The PDK used here is IHP SG13G2 with a modified .lib file: the timing, capacitance and power values were changed, while the .lef, .gds and wire RC files are unchanged. All results below are for the modified .lib, and differ from what the original PDK gives.

$ cat config.mk
export PLATFORM = ihp-sg13g2
export DESIGN_NAME = flash_spi_initiator
export DESIGN_NICKNAME = d
export VERILOG_FILES = /design/src/rtl/flash_spi_initiator.sv
export SDC_FILE = /design/constraint.sdc
export NUM_CORES = 1
export LEC_CHECK = 0
export BUFFER_PORTS_ARGS = -buffer_cell sg13g2_buf_2
export CAP_MARGIN = 20
export CORE_ASPECT_RATIO = 0.9
export CORE_MARGIN = 20
export CORE_UTILIZATION = 64
export CTS_BUF_LIST = sg13g2_buf_4 sg13g2_buf_8
export CTS_CLUSTER_SIZE = 5
export DETAILED_ROUTE_END_ITERATION = 12
export LIB_FILES = /design/modified/sg13g2_stdcell_typ_1p20V_25C.lib
export PLACE_DENSITY = 0.95
export SLEW_MARGIN = 0
export SYNTH_ARGS = -nofsm -noshare
export SYNTH_HDL_FRONTEND = slang
export SYNTH_SLANG_ARGS = --single-unit
$ cat constraint.sdc
create_clock -name clk -period 1.6 [get_ports clk]
set_input_delay 0.32 -clock clk [delete_from_list [all_inputs] [get_ports clk]]
set_output_delay 0.32 -clock clk [all_outputs]
set_load 0.02 [all_outputs]
$ cat src/rtl/flash_spi_initiator.sv
// flash_spi_initiator
//   Byte-oriented SPI mode-0 initiator for one flash device. The controller
//   core hands bytes over a valid/ready command interface. Each returned byte
//   comes back as a single-cycle rx_valid pulse. The block generates SCLK and
//   CS itself.
//
// Parameters
//   CLK_DIV   SCLK half-period in clk cycles (1..255)
//   CS_GAP    minimum clk cycles CS stays high between transactions (1..255)
//
// Ports
//   clk, rst            system clock, asynchronous active-high reset
//   cmd_valid/ready     command handshake; cmd_data is sent MSB first
//   cmd_last            release CS after this byte
//   abort               terminate the current transaction (SHIFT/HOLD only)
//   rx_valid, rx_data   one-cycle pulse with the byte sampled from MISO
//   busy                high whenever the block is not idle
//   spi_clk, spi_cs_n,
//   spi_mosi, spi_miso  flash pins (MISO is already synchronised upstream)
module flash_spi_initiator #(
    parameter int unsigned CLK_DIV = 2,
    parameter int unsigned CS_GAP  = 4
) (
    input  logic       clk,
    input  logic       rst,
    input  logic       cmd_valid,
    input  logic [7:0] cmd_data,
    input  logic       cmd_last,
    output logic       cmd_ready,
    input  logic       abort,
    output logic       rx_valid,
    output logic [7:0] rx_data,
    output logic       busy,
    output logic       spi_clk,
    output logic       spi_cs_n,
    output logic       spi_mosi,
    input  logic       spi_miso
);

    localparam logic [1:0] ST_IDLE  = 2'd0;
    localparam logic [1:0] ST_SHIFT = 2'd1;
    localparam logic [1:0] ST_HOLD  = 2'd2;
    localparam logic [1:0] ST_GAP   = 2'd3;

    localparam logic [7:0] DIV_LAST = 8'(CLK_DIV - 1);
    localparam logic [7:0] GAP_LAST = 8'(CS_GAP - 1);

    logic [1:0] state;
    logic [7:0] div_cnt;
    logic [3:0] half_cnt;
    logic [7:0] gap_cnt;
    logic [7:0] tx_shift;
    logic [7:0] rx_shift;
    logic       last_q;
    logic       ready_en;
    logic       take;

    // ready_en holds cmd_ready low while rst is asserted and releases it on
    // the first clock edge after reset is removed.
    assign cmd_ready = ready_en && ((state == ST_IDLE) || (state == ST_HOLD));
    assign busy      = (state != ST_IDLE);
    assign take      = cmd_valid && cmd_ready;

    always_ff @(posedge clk or posedge rst) begin
        if (rst) begin
            state    <= ST_IDLE;
            div_cnt  <= '0;
            half_cnt <= '0;
            gap_cnt  <= '0;
            tx_shift <= '0;
            rx_shift <= '0;
            last_q   <= 1'b0;
            ready_en <= 1'b0;
            rx_valid <= 1'b0;
            rx_data  <= '0;
            spi_clk  <= 1'b0;
            spi_cs_n <= 1'b1;
            spi_mosi <= 1'b0;
        end else begin
            ready_en <= 1'b1;
            rx_valid <= 1'b0;
            case (state)
                ST_IDLE: begin
                    // abort is ignored here; only the handshake matters
                    if (take) begin
                        state    <= ST_SHIFT;
                        spi_cs_n <= 1'b0;
                        spi_clk  <= 1'b0;
                        spi_mosi <= cmd_data[7];
                        tx_shift <= {cmd_data[6:0], 1'b0};
                        last_q   <= cmd_last;
                        div_cnt  <= '0;
                        half_cnt <= '0;
                        rx_shift <= '0;
                    end
                end
                ST_SHIFT: begin
                    if (abort) begin
                        state    <= ST_GAP;
                        spi_cs_n <= 1'b1;
                        spi_clk  <= 1'b0;
                        gap_cnt  <= '0;
                        rx_shift <= '0;
                    end else if (div_cnt == DIV_LAST) begin
                        div_cnt  <= '0;
                        half_cnt <= half_cnt + 4'd1;
                        spi_clk  <= ~spi_clk;
                        if (!spi_clk) begin
                            // rising SCLK edge: capture MISO
                            rx_shift <= {rx_shift[6:0], spi_miso};
                        end else if (half_cnt == 4'd15) begin
                            // 16th half-period: byte complete, MOSI keeps bit 0
                            rx_valid <= 1'b1;
                            rx_data  <= rx_shift;
                            spi_clk  <= 1'b0;
                            if (last_q) begin
                                state    <= ST_GAP;
                                spi_cs_n <= 1'b1;
                                gap_cnt  <= '0;
                            end else begin
                                state <= ST_HOLD;
                            end
                        end else begin
                            // falling SCLK edge: present next MOSI bit
                            spi_mosi <= tx_shift[7];
                            tx_shift <= {tx_shift[6:0], 1'b0};
                        end
                    end else begin
                        div_cnt <= div_cnt + 8'd1;
                    end
                end
                ST_HOLD: begin
                    // abort outranks a simultaneous accept; that byte is dropped
                    if (abort) begin
                        state    <= ST_GAP;
                        spi_cs_n <= 1'b1;
                        spi_clk  <= 1'b0;
                        gap_cnt  <= '0;
                        rx_shift <= '0;
                    end else if (take) begin
                        state    <= ST_SHIFT;
                        spi_cs_n <= 1'b0;
                        spi_clk  <= 1'b0;
                        spi_mosi <= cmd_data[7];
                        tx_shift <= {cmd_data[6:0], 1'b0};
                        last_q   <= cmd_last;
                        div_cnt  <= '0;
                        half_cnt <= '0;
                        rx_shift <= '0;
                    end
                end
                ST_GAP: begin
                    if (gap_cnt == GAP_LAST) begin
                        state <= ST_IDLE;
                    end else begin
                        gap_cnt <= gap_cnt + 8'd1;
                    end
                end
                default: begin
                    state    <= ST_IDLE;
                    spi_cs_n <= 1'b1;
                    spi_clk  <= 1'b0;
                end
            endcase
        end
    end

endmodule

$ cat ihp-sg13g2_excerpts/config.mk
# Excerpt of ihp-sg13g2/config.mk
# The design's config.mk overrides what is set with ?=.
export DONT_USE_CELLS += \
sg13g2_lgcp_1 \
sg13g2_sighold \
sg13g2_slgcp_1 \
sg13g2_dfrbp_2
export CORE_MARGIN ?= 17.5
export PLACE_DENSITY ?= 0.65
export MIN_ROUTING_LAYER    ?= Metal2
export MAX_ROUTING_LAYER    ?= Metal5
$ cat ihp-sg13g2_excerpts/tech.lef
# Excerpt of ihp-sg13g2/lef/sg13g2_tech.lef
LAYER Metal1
  TYPE ROUTING ;
  DIRECTION HORIZONTAL ;
  PITCH 0.42 ;
  WIDTH 0.16 ;
END Metal1
LAYER Metal2
  TYPE ROUTING ;
  DIRECTION VERTICAL ;
  PITCH 0.48 ;
  WIDTH 0.20 ;
END Metal2
LAYER Metal3
  TYPE ROUTING ;
  DIRECTION HORIZONTAL ;
  PITCH 0.42 ;
  WIDTH 0.20 ;
END Metal3
LAYER Metal4
  TYPE ROUTING ;
  DIRECTION VERTICAL ;
  PITCH 0.48 ;
  WIDTH 0.20 ;
END Metal4
LAYER Metal5
  TYPE ROUTING ;
  DIRECTION HORIZONTAL ;
  PITCH 0.42 ;
  WIDTH 0.20 ;
END Metal5
# Excerpt of ihp-sg13g2/lef/sg13g2_stdcell.lef
SITE CoreSite
  CLASS CORE ;
  SIZE 0.48 BY 3.78 ;
END CoreSite
$ cat ihp-sg13g2_excerpts/setRC.tcl
# Excerpt of ihp-sg13g2/setRC.tcl
# Resistance in kohm and capacitance in pF, per um of wire. Final timing uses extracted values instead.
set_layer_rc -layer Metal2 -resistance 2.53519E-03 -capacitance 1.69121E-04
set_layer_rc -layer Metal3 -resistance 1.54329E-03 -capacitance 1.82832E-04
set_layer_rc -layer Metal4 -resistance 6.31424E-04 -capacitance 1.66454E-04
set_layer_rc -layer Metal5 -resistance 6.84051E-04 -capacitance 8.57431E-05
set_wire_rc -signal -resistance 2.07259E-03 -capacitance 1.73072E-04
set_wire_rc -clock -resistance 2.48603E-03 -capacitance 1.44812E-04
$ cat ihp-sg13g2_excerpts/modified/cells.lib
/* modified .lib (not the original values) */
/* Excerpt of the modified library that the flow read. Cells: for some kinds of gate, the type with
   the most instances after synthesis. It also covers part of the worst setup path after layout.
   Delay tables are given for some arcs of that path, cut to the rows and columns near its slews and
   loads. Of an arc's conditions, only those that set its delay on the path are kept. The other
   tables are samples, cut to their first index points. Everything else is left out. */
/* /design/modified/sg13g2_stdcell_typ_1p20V_25C.lib (modified) */
library (sg13g2_stdcell_typ_1p20V_25C) {
  delay_model : table_lookup;
  capacitive_load_unit (1,pf);
  leakage_power_unit : "1pW";
  time_unit : "1ns";
  voltage_unit : "1V";
  nom_voltage : 1.2;
  power_lut_template (POWER_7x7ds1) {
    variable_1 : input_transition_time;
    variable_2 : total_output_net_capacitance;
  }
  lu_table_template (TIMING_DELAY_7x7ds1) {
    variable_1 : input_net_transition;
    variable_2 : total_output_net_capacitance;
  }
  power_lut_template (passive_POWER_7x1ds1) {
    variable_1 : input_transition_time;
  }
  cell (sg13g2_a21oi_1) {
    area : 9.072;
    cell_leakage_power : 111.043;
    pin (Y) {
      direction : "output";
      function : "!((A1*A2)+B1)";
      timing () {
        related_pin : "A1";
        timing_sense : negative_unate;
        timing_type : combinational;
        cell_rise (TIMING_DELAY_7x7ds1) {
          index_1 ("0.0186, 0.0966, 0.174");
          index_2 ("0.001, 0.0234, 0.039");
          values ( \
            "0.0389355, 0.148323, 0.223051", \
            "0.0602977, 0.175264, 0.250344", \
            "0.0719914, 0.197915, 0.27395" \
          );
        }
      }
    }
    pin (A1) {
      direction : "input";
      capacitance : 0.00403865;
    }
    pin (A2) {
      direction : "input";
      capacitance : 0.00408632;
    }
    pin (B1) {
      direction : "input";
      capacitance : 0.00385691;
    }
  }
  cell (sg13g2_and2_1) {
    area : 9.072;
    cell_leakage_power : 99.0792;
    pin (X) {
      direction : "output";
      function : "(A*B)";
      timing () {
        related_pin : "A";
        timing_sense : positive_unate;
        timing_type : combinational;
        cell_rise (TIMING_DELAY_7x7ds1) {
          index_1 ("0.0186, 0.0966");
          index_2 ("0.001, 0.0234");
          values ( \
            "0.0576788, 0.117521", \
            "0.0856839, 0.146373" \
          );
        }
      }
    }
    pin (A) {
      direction : "input";
      capacitance : 0.00320363;
    }
    pin (B) {
      direction : "input";
      capacitance : 0.00319551;
    }
  }
  cell (sg13g2_buf_1) {
    area : 7.2576;
    pin (X) {
      direction : "output";
      function : "A";
      timing () {
        related_pin : "A";
        timing_sense : positive_unate;
        timing_type : combinational;
        cell_rise (TIMING_DELAY_7x7ds1) {
          index_1 ("0.0186, 0.0966");
          index_2 ("0.0234, 0.039, 0.0648");
          values ( \
            "0.132612, 0.182725, 0.265442", \
            "0.171612, 0.221806, 0.304393" \
          );
        }
      }
    }
    pin (A) {
      direction : "input";
      capacitance : 0.00301031;
    }
  }
  cell (sg13g2_buf_2) {
    area : 9.072;
    cell_leakage_power : 214.223;
    pin (X) {
      direction : "output";
      function : "A";
    }
    pin (A) {
      direction : "input";
      capacitance : 0.00348362;
    }
  }
  cell (sg13g2_dfrbpq_1) {
    area : 48.9888;
    cell_leakage_power : 791.3;
    pin (Q) {
      direction : "output";
      function : "IQ";
      timing () {
        related_pin : "CLK";
        timing_sense : non_unate;
        timing_type : rising_edge;
        cell_fall (TIMING_DELAY_7x7ds1) {
          index_1 ("0.0186, 0.0966");
          index_2 ("0.001, 0.0234");
          values ( \
            "0.106457, 0.144291", \
            "0.132407, 0.170329" \
          );
        }
      }
    }
    pin (CLK) {
      direction : "input";
      capacitance : 0.00265889;
      internal_power () {
        rise_power (passive_POWER_7x1ds1) {
          index_1 ("0.0186, 0.0966, 0.174");
          values ( \
            "0.0170121, 0.0164172, 0.0164578" \
          );
        }
      }
    }
    pin (D) {
      direction : "input";
      capacitance : 0.00136284;
    }
    pin (RESET_B) {
      direction : "input";
      capacitance : 0.00488319;
    }
    ff (IQ,IQN) {
      clear : "RESET_B'";
      clocked_on : "CLK";
      next_state : "D";
    }
  }
  cell (sg13g2_inv_1) {
    area : 5.4432;
    cell_leakage_power : 94.5048;
    pin (Y) {
      direction : "output";
      function : "!(A)";
      timing () {
        related_pin : "A";
        timing_sense : negative_unate;
        timing_type : combinational;
        cell_rise (TIMING_DELAY_7x7ds1) {
          index_1 ("0.0186, 0.0966");
          index_2 ("0.001, 0.0234, 0.039");
          values ( \
            "0.0164518, 0.0679175, 0.10251", \
            "0.0318667, 0.101903, 0.137874" \
          );
        }
      }
    }
    pin (A) {
      direction : "input";
      capacitance : 0.0028101;
    }
  }
  cell (sg13g2_mux2_1) {
    area : 18.144;
    cell_leakage_power : 189.681;
    pin (X) {
      direction : "output";
      function : "(!S*A0)+(S*A1)";
      timing () {
        related_pin : "S";
        timing_sense : negative_unate;
        timing_type : combinational;
        when : "(A0 * !A1)";
        cell_fall (TIMING_DELAY_7x7ds1) {
          index_1 ("0.174, 0.3294");
          index_2 ("0.001, 0.0234");
          values ( \
            "0.168141, 0.225463", \
            "0.19469, 0.252094" \
          );
        }
      }
      internal_power () {
        related_pin : "S";
        rise_power (POWER_7x7ds1) {
          index_1 ("0.0186, 0.0966, 0.174");
          index_2 ("0.001, 0.0234");
          values ( \
            "0.0154305, 0.0160775", \
            "0.0152752, 0.0158894", \
            "0.0152222, 0.015716" \
          );
        }
      }
    }
    pin (A0) {
      direction : "input";
      capacitance : 0.00389277;
    }
    pin (A1) {
      direction : "input";
      capacitance : 0.00403845;
    }
    pin (S) {
      direction : "input";
      capacitance : 0.00707043;
    }
  }
  cell (sg13g2_nand2_1) {
    area : 7.2576;
    cell_leakage_power : 66.6214;
    pin (Y) {
      direction : "output";
      function : "!(A*B)";
      timing () {
        related_pin : "B";
        timing_sense : negative_unate;
        timing_type : combinational;
        cell_fall (TIMING_DELAY_7x7ds1) {
          index_1 ("0.174, 0.3294");
          index_2 ("0.001, 0.0234, 0.039");
          values ( \
            "0.0606564, 0.161014, 0.216482", \
            "0.0757131, 0.203021, 0.265429" \
          );
        }
      }
    }
    pin (A) {
      direction : "input";
      capacitance : 0.00357855;
    }
    pin (B) {
      direction : "input";
      capacitance : 0.00369287;
    }
  }
  cell (sg13g2_nor2_1) {
    area : 7.2576;
    cell_leakage_power : 67.9973;
    pin (Y) {
      direction : "output";
      function : "!(A+B)";
      timing () {
        related_pin : "A";
        timing_sense : negative_unate;
        timing_type : combinational;
        cell_rise (TIMING_DELAY_7x7ds1) {
          index_1 ("0.0186, 0.0966");
          index_2 ("0.001, 0.0234");
          values ( \
            "0.030622, 0.126229", \
            "0.0478957, 0.148949" \
          );
        }
      }
    }
    pin (A) {
      direction : "input";
      capacitance : 0.00331434;
    }
    pin (B) {
      direction : "input";
      capacitance : 0.00318178;
    }
  }
  cell (sg13g2_o21ai_1) {
    area : 9.072;
    cell_leakage_power : 121.574;
    pin (Y) {
      direction : "output";
      function : "!((A1+A2)*B1)";
      timing () {
        related_pin : "A1";
        timing_sense : negative_unate;
        timing_type : combinational;
        cell_rise (TIMING_DELAY_7x7ds1) {
          index_1 ("0.0186, 0.0966");
          index_2 ("0.001, 0.0234");
          values ( \
            "0.0782046, 0.261644", \
            "0.111558, 0.299557" \
          );
        }
      }
      internal_power () {
        related_pin : "B1";
        rise_power (POWER_7x7ds1) {
          index_1 ("0.0186, 0.0966, 0.174");
          index_2 ("0.001, 0.0234, 0.039");
          values ( \
            "0.00163983, 0.00213711, 0.00212973", \
            "0.00149133, 0.00190857, 0.0019463", \
            "0.0016349, 0.0017685, 0.00190053" \
          );
        }
      }
    }
    pin (A1) {
      direction : "input";
      capacitance : 0.00428187;
    }
    pin (A2) {
      direction : "input";
      capacitance : 0.00424256;
    }
    pin (B1) {
      direction : "input";
      capacitance : 0.00407623;
    }
  }
  cell (sg13g2_or4_1) {
    area : 14.5152;
    cell_leakage_power : 147.69;
    pin (X) {
      direction : "output";
      function : "(A+B+C+D)";
      timing () {
        related_pin : "A";
        timing_sense : positive_unate;
        timing_type : combinational;
        cell_fall (TIMING_DELAY_7x7ds1) {
          index_1 ("0.0186, 0.0966, 0.174");
          index_2 ("0.001, 0.0234");
          values ( \
            "0.128564, 0.188571", \
            "0.146632, 0.206625", \
            "0.159665, 0.22009" \
          );
        }
      }
    }
    pin (A) {
      direction : "input";
      capacitance : 0.00364887;
    }
    pin (B) {
      direction : "input";
      capacitance : 0.00352098;
    }
    pin (C) {
      direction : "input";
      capacitance : 0.00347479;
    }
    pin (D) {
      direction : "input";
      capacitance : 0.00335903;
    }
  }
  cell (sg13g2_tiehi) {
    area : 7.2576;
    cell_leakage_power : 80.7119;
    pin (L_HI) {
      direction : "output";
      function : "1";
    }
  }
  cell (sg13g2_xnor2_1) {
    area : 14.5152;
    cell_leakage_power : 218.139;
    pin (Y) {
      direction : "output";
      function : "!(A^B)";
      timing () {
        related_pin : "A";
        timing_sense : non_unate;
        timing_type : combinational;
        cell_rise (TIMING_DELAY_7x7ds1) {
          index_1 ("0.0186, 0.0966");
          index_2 ("0.001, 0.0234, 0.039");
          values ( \
            "0.0565719, 0.193872, 0.287401", \
            "0.0852153, 0.227326, 0.321234" \
          );
        }
      }
    }
    pin (A) {
      direction : "input";
      capacitance : 0.00612775;
    }
    pin (B) {
      direction : "input";
      capacitance : 0.00554626;
    }
  }
}
(results with the modified .lib)
* Cells and area after synthesis, for the excerpt's cell types
** Instances and area
- dfrbpq_1 :: count 51, area 2498.4 sq um
- o21ai_1 :: count 25, area 226.8 sq um
- mux2_1 :: count 23, area 417.3 sq um
- inv_1 :: count 20, area 108.9 sq um
- nand2_1 :: count 19, area 137.9 sq um
- nor2_1 :: count 19, area 137.9 sq um
- a21oi_1 :: count 13, area 117.9 sq um
- xnor2_1 :: count 5, area 72.6 sq um
- and2_1 :: count 5, area 45.4 sq um
- or4_1 :: count 4, area 58.1 sq um
- buf_2 :: count 3, area 27.2 sq um
- buf_1 :: count 2, area 14.5 sq um
- tiehi :: count 1, area 7.3 sq um
- types not in the excerpt (20) :: count 60, area 682.0 sq um
- all cells :: count 250, area 4552.1 sq um

* Cell delays on the worst setup path of the routed design
Extracted parasitics: loads include the wires, and delays are computed at the effective capacitance, not at the whole load.
** Launch
- Kind :: reg2reg
- Clock arrival at the launching flip-flop :: 0.2841 ns
** Arcs
- dfrbpq_1 :: arc CLK->Q, edge in and out rise->fall, input wire delay 0.0000 ns, slew at the input 0.0556 ns, fanout 4, load capacitance 0.0214 pF, arc delay 0.1531 ns
- or4_1 :: arc A->X, edge in and out fall->fall, input wire delay 0.0003 ns, slew at the input 0.0506 ns, fanout 2, load capacitance 0.0110 pF, arc delay 0.1626 ns
- nor4_1 :: arc C->Y, edge in and out fall->rise, input wire delay 0.0001 ns, slew at the input 0.0456 ns, fanout 3, load capacitance 0.0155 pF, arc delay 0.2037 ns
- nand2_1 :: arc B->Y, edge in and out rise->fall, input wire delay 0.0002 ns, slew at the input 0.2244 ns, fanout 2, load capacitance 0.0120 pF, arc delay 0.1188 ns
- nor2_1 :: arc A->Y, edge in and out fall->rise, input wire delay 0.0002 ns, slew at the input 0.0834 ns, fanout 2, load capacitance 0.0123 pF, arc delay 0.0954 ns
- buf_1 :: arc A->X, edge in and out rise->rise, input wire delay 0.0001 ns, slew at the input 0.0946 ns, fanout 8, load capacitance 0.0592 pF, arc delay 0.2848 ns
- mux2_1 :: arc S->X, edge in and out rise->fall, input wire delay 0.0010 ns, slew at the input 0.2818 ns, fanout 1, load capacitance 0.0022 pF, arc delay 0.1897 ns
** At the end point
- Arrival :: 1.4940 ns
- Data required time :: 1.8050 ns
- Path slack :: 0.3110 ns

(results with the modified .lib)
==> run_results.csv <==
group,metric,value,unit
clock_tree,ctsHtreeMaxLevel,3,
hold_path,hold_depth,3,
clock_tree,cts.clk_slew.worst_paths,0.06,ns
final_layout,multi_input_area,1820,um2
clock_tree,cts_buffers,9,
final_layout,finalInstanceArea,4950,um2
logic_synthesis,synth_cell_types,33,
placement,dp_hpwl,5120,um
sta,layout_min_cycle_time,1.29,ns
detailed_routing,drt_iter0_markers,120,
worst_setup_path,crit_fanout,8,
logic_synthesis,yosysTopAreaCellShare,54.9,%
logic_synthesis,syn-num-nets,264,
sta,fanout_violations,0,
global_routing,grt_util_all_layers,6.38,%
sta,tightest_slew,0.308,ns
die,die_y,120,um
detailed_routing,drt-wirelength-per-cell,22.9,um
die,rows,20,
logic_synthesis,syn_area_per_cell,18.2,um2
final_layout,fillers,270,
final_layout,diodes,0,
logic_synthesis,ys_warn_count,1,
hold_path,hp-class,"input port to flip-flop",
final_layout,final_util,74.1,%
placement,io_buffers,27,
sta,slew_violations,0,
die,start_util,68.2,%
power_and_ir_drop,power_switching_share,19.7,%
final_layout,instances_no_fill,295,
sta,fmax,776,MHz
detailed_routing,route.detailed.drc,0,
die,die_w,129,um
worst_setup_path,cp_top_family,"simple AND/OR/NAND/NOR gates",
detailed_routing,top_layer_used,"Metal5",
sta,fin_tns_setup,0,ns
run,drv_cap,0,
logic_synthesis,yosys.area.top_type,"dfrbpq_1",
final_layout,layout-drive-gt1-share,14.2,%
worst_setup_path,path_depth,6,
power_and_ir_drop,leakage,0.186,uW
placement,pre_cts_slack,0.334,ns
die,tap_cells,0,
clock_tree,insertion_delay,0.28,ns
logic_synthesis,seq_area_frac_synth,54.9,%
sta,fin_crit_sh,80.6,%
logic_synthesis,synth_area,4550,um2
global_routing,grt_pass1_wl,11000,um
sta,rsz0062_at_grt,"no",
global_routing,antenna_found_initial,0,
power_and_ir_drop,seqPwrFrac,69.9,%
worst_setup_path,crit_arrival,1.49,ns
detailed_routing,wl_metal4,319,um
power_and_ir_drop,p_clk_share,10.3,%
power_and_ir_drop,p_int,4130,uW
detailed_routing,wl,6760,um
worst_setup_path,cpPeakStageDelay,0.28,ns
sta,relSlewSlack,87.7,%
clock_tree,cts_sinks,51,
worst_setup_path,required,1.80,ns
sta,setup_viol,0,
detailed_routing,via_count,1860,
final_layout,nets,306,
die,fp.dieArea,15500,um2
logic_synthesis,synth_common_cells,"dfrbpq_1 (51), o21ai_1 (25), mux2_1 (23)",
sta,hold_viol_final,0,
sta,worst_slack,0.311,ns
worst_setup_path,crit_slowest_cell,"buf_1",
placement,dpl_cell_area,4790,um2
logic_synthesis,synth_mux_area_share,9.17,%
outcome,status,"complete, no violations",
global_routing,overflow,0,
clock_tree,cts-root-buf,"buf_4",
placement,place_congestion,0.495,
worst_setup_path,path_buf_inv,1,
logic_synthesis,synth-xor-area-share,2.23,%
die,core_area,6680,um2
detailed_routing,ant_nets,0,
logic_synthesis,postSynthCellCount,250,
worst_setup_path,crit_chain,"or4_1, nor4_1, nand2_1, nor2_1, buf_1, mux2_1",
worst_setup_path,crit_type,"flip-flop to flip-flop",
sta,fin_skew,0.00540,ns
detailed_routing,routed_via_density,6.31,
logic_synthesis,synth-compound-area-share,10.2,%
die,ios,28,
logic_synthesis,synth.area.top_cells,"dfrbpq_1 (55%), mux2_1 (9.2%), o21ai_1 (5.0%)",
detailed_routing,wl_metal3,3130,um
logic_synthesis,yosysMostFrequentCell,"dfrbpq_1",
clock_tree,ctsHoldBuffers,0,
clock_tree,cts_buffer_depth,2,
clock_tree,tritoncts,"built",
logic_synthesis,synthFlopType,"dfrbpq_1",
clock_tree,cts_resized,0,
logic_synthesis,synth_comb_area_leader,"simple AND/OR/NAND/NOR gates",
power_and_ir_drop,pwr_density_cell,1040,nW/um2
logic_synthesis,synth-seq-cells,51,
clock_tree,cts_setup_buffers,0,
power_and_ir_drop,ir_drop,12.3,mV
placement,placed_cells_incl_taps,281,
worst_setup_path,cp-end-kind,"flip-flop",
worst_setup_path,rr_worst_depth,6,
global_routing,grt_pass1_vias,1884,
detailed_routing,firstDrtPassIters,4,
final_layout,ff_latch_area,2500,um2
detailed_routing,wirelength_metal2,3270,um
logic_synthesis,synth_simple_gate_area_share,18.4,%
power_and_ir_drop,power_switching,1010,uW
global_routing,grt_max_degree,9,
worst_setup_path,cp-start-kind,"flip-flop",
power_and_ir_drop,p_comb_share,19.8,%
final_layout,area_delta_synth_final,8.69,%
[power groups by stage]
stage | clock, uW | sequential [uW] | combinational [uW]
floorplan | 0 | 3590 | 857
global placement | 0 | 3620 | 979
detailed placement | 0 | 3630 | 1010
CTS | 545 | 3590 | 1020
global route | 596 | 3620 | 1110
finish | 531 | 3600 | 1020
[worst register-to-register path: cells and delay by family, from the launching register on]
kind | cells | stage delay (ns)
and+or+nand+nor | 4 | 0.58
buffers and inverters | 1 | 0.28
DFF | 1 | 0.15
muxes | 1 | 0.19
[final timing paths]
check / startpoint / endpoint / slack, ns
worst max-delay path: div_cnt[4]$_DFFE_PP0P_ / rx_data[2]$_DFFE_PP0P_ / 0.31
worst min-delay path: cmd_last / last_q$_DFFE_PP0P_ / 0.19
worst max register to register: div_cnt[4]$_DFFE_PP0P_ / rx_data[2]$_DFFE_PP0P_ / 0.31
min in group asynchronous: rst / gap_cnt[6]$_DFFE_PP0P_ / 0.33
worst min register to register: gap_cnt[6]$_DFFE_PP0P_ / gap_cnt[6]$_DFFE_PP0P_ / 0.23
max in group asynchronous: rst / tx_shift[4]$_DFFE_PP0P_ / 0.83
[placed cells by master, fill, tap and decap left out, types with 2 or more instances in the layout]
| cell type | instances |
|---|---|
| a21oi_1 | 13 |
| or4_1 | 4 |
| buf_2 | 27 |
| and2_1 | 5 |
| xnor2_1 | 5 |
| o21ai_1 | 25 |
| nor3_1 | 7 |
| nor4_1 | 2 |
| dfrbpq_1 | 51 |
| nand3_1 | 12 |
| a22oi_1 | 5 |
| inv_1 | 25 |
| nor2_1 | 19 |
| buf_4 | 9 |
| nand2_1 | 19 |
| mux2_1 | 23 |
| or3_1 | 2 |
| a21o_1 | 5 |
| or2_1 | 2 |
| xor2_1 | 2 |
| buf_1 | 12 |
| and4_1 | 2 |
| and3_1 | 3 |
| nand2b_1 | 7 |
[stage by stage]
stage | total power, uW | hold WS [ns]
finish | 5150 | 0.192
CTS | 5150 | 0.174
floorplan | 4450 | 0.209
global placement | 4600 | 0.221
detailed placement | 4640 | 0.222
global route | 5330 | 0.164
[final cells by class]
class	count	share of cell area [%]
Inverter	20	2.20
Timing Repair Buffer	40	7.19
Clock inverter	5	0.550
Tie cell	1	0.147
Sequential cell	51	50.5
Clock buffer	9	2.64
Multi-Input combinational cell	169	36.8
[cell families after synthesis]
group	after synthesis
AO/OA/AOI/OAI	48
XOR/XNOR	7
buffers and inverters	29
flip-flops	51
multiplexers	23
other	1
AND/OR/NAND/NOR	91
[registers in the layout, indices dropped and copies added (netlist names), 2 cells and up]
name / count
gap_cnt: 8
tx_shift: 7
half_cnt: 4
rx_data: 8
rx_shift: 8
div_cnt: 8
state: 2
[metal layers]
layer   global-route usage, %  vias to the layer above
Metal1                      -                      981
Metal2                   15.3                      820
Metal3                   10.6                       57
Metal4                  0.153                        2
Metal5                      0                        -
(Power assumes the default switching activity.)
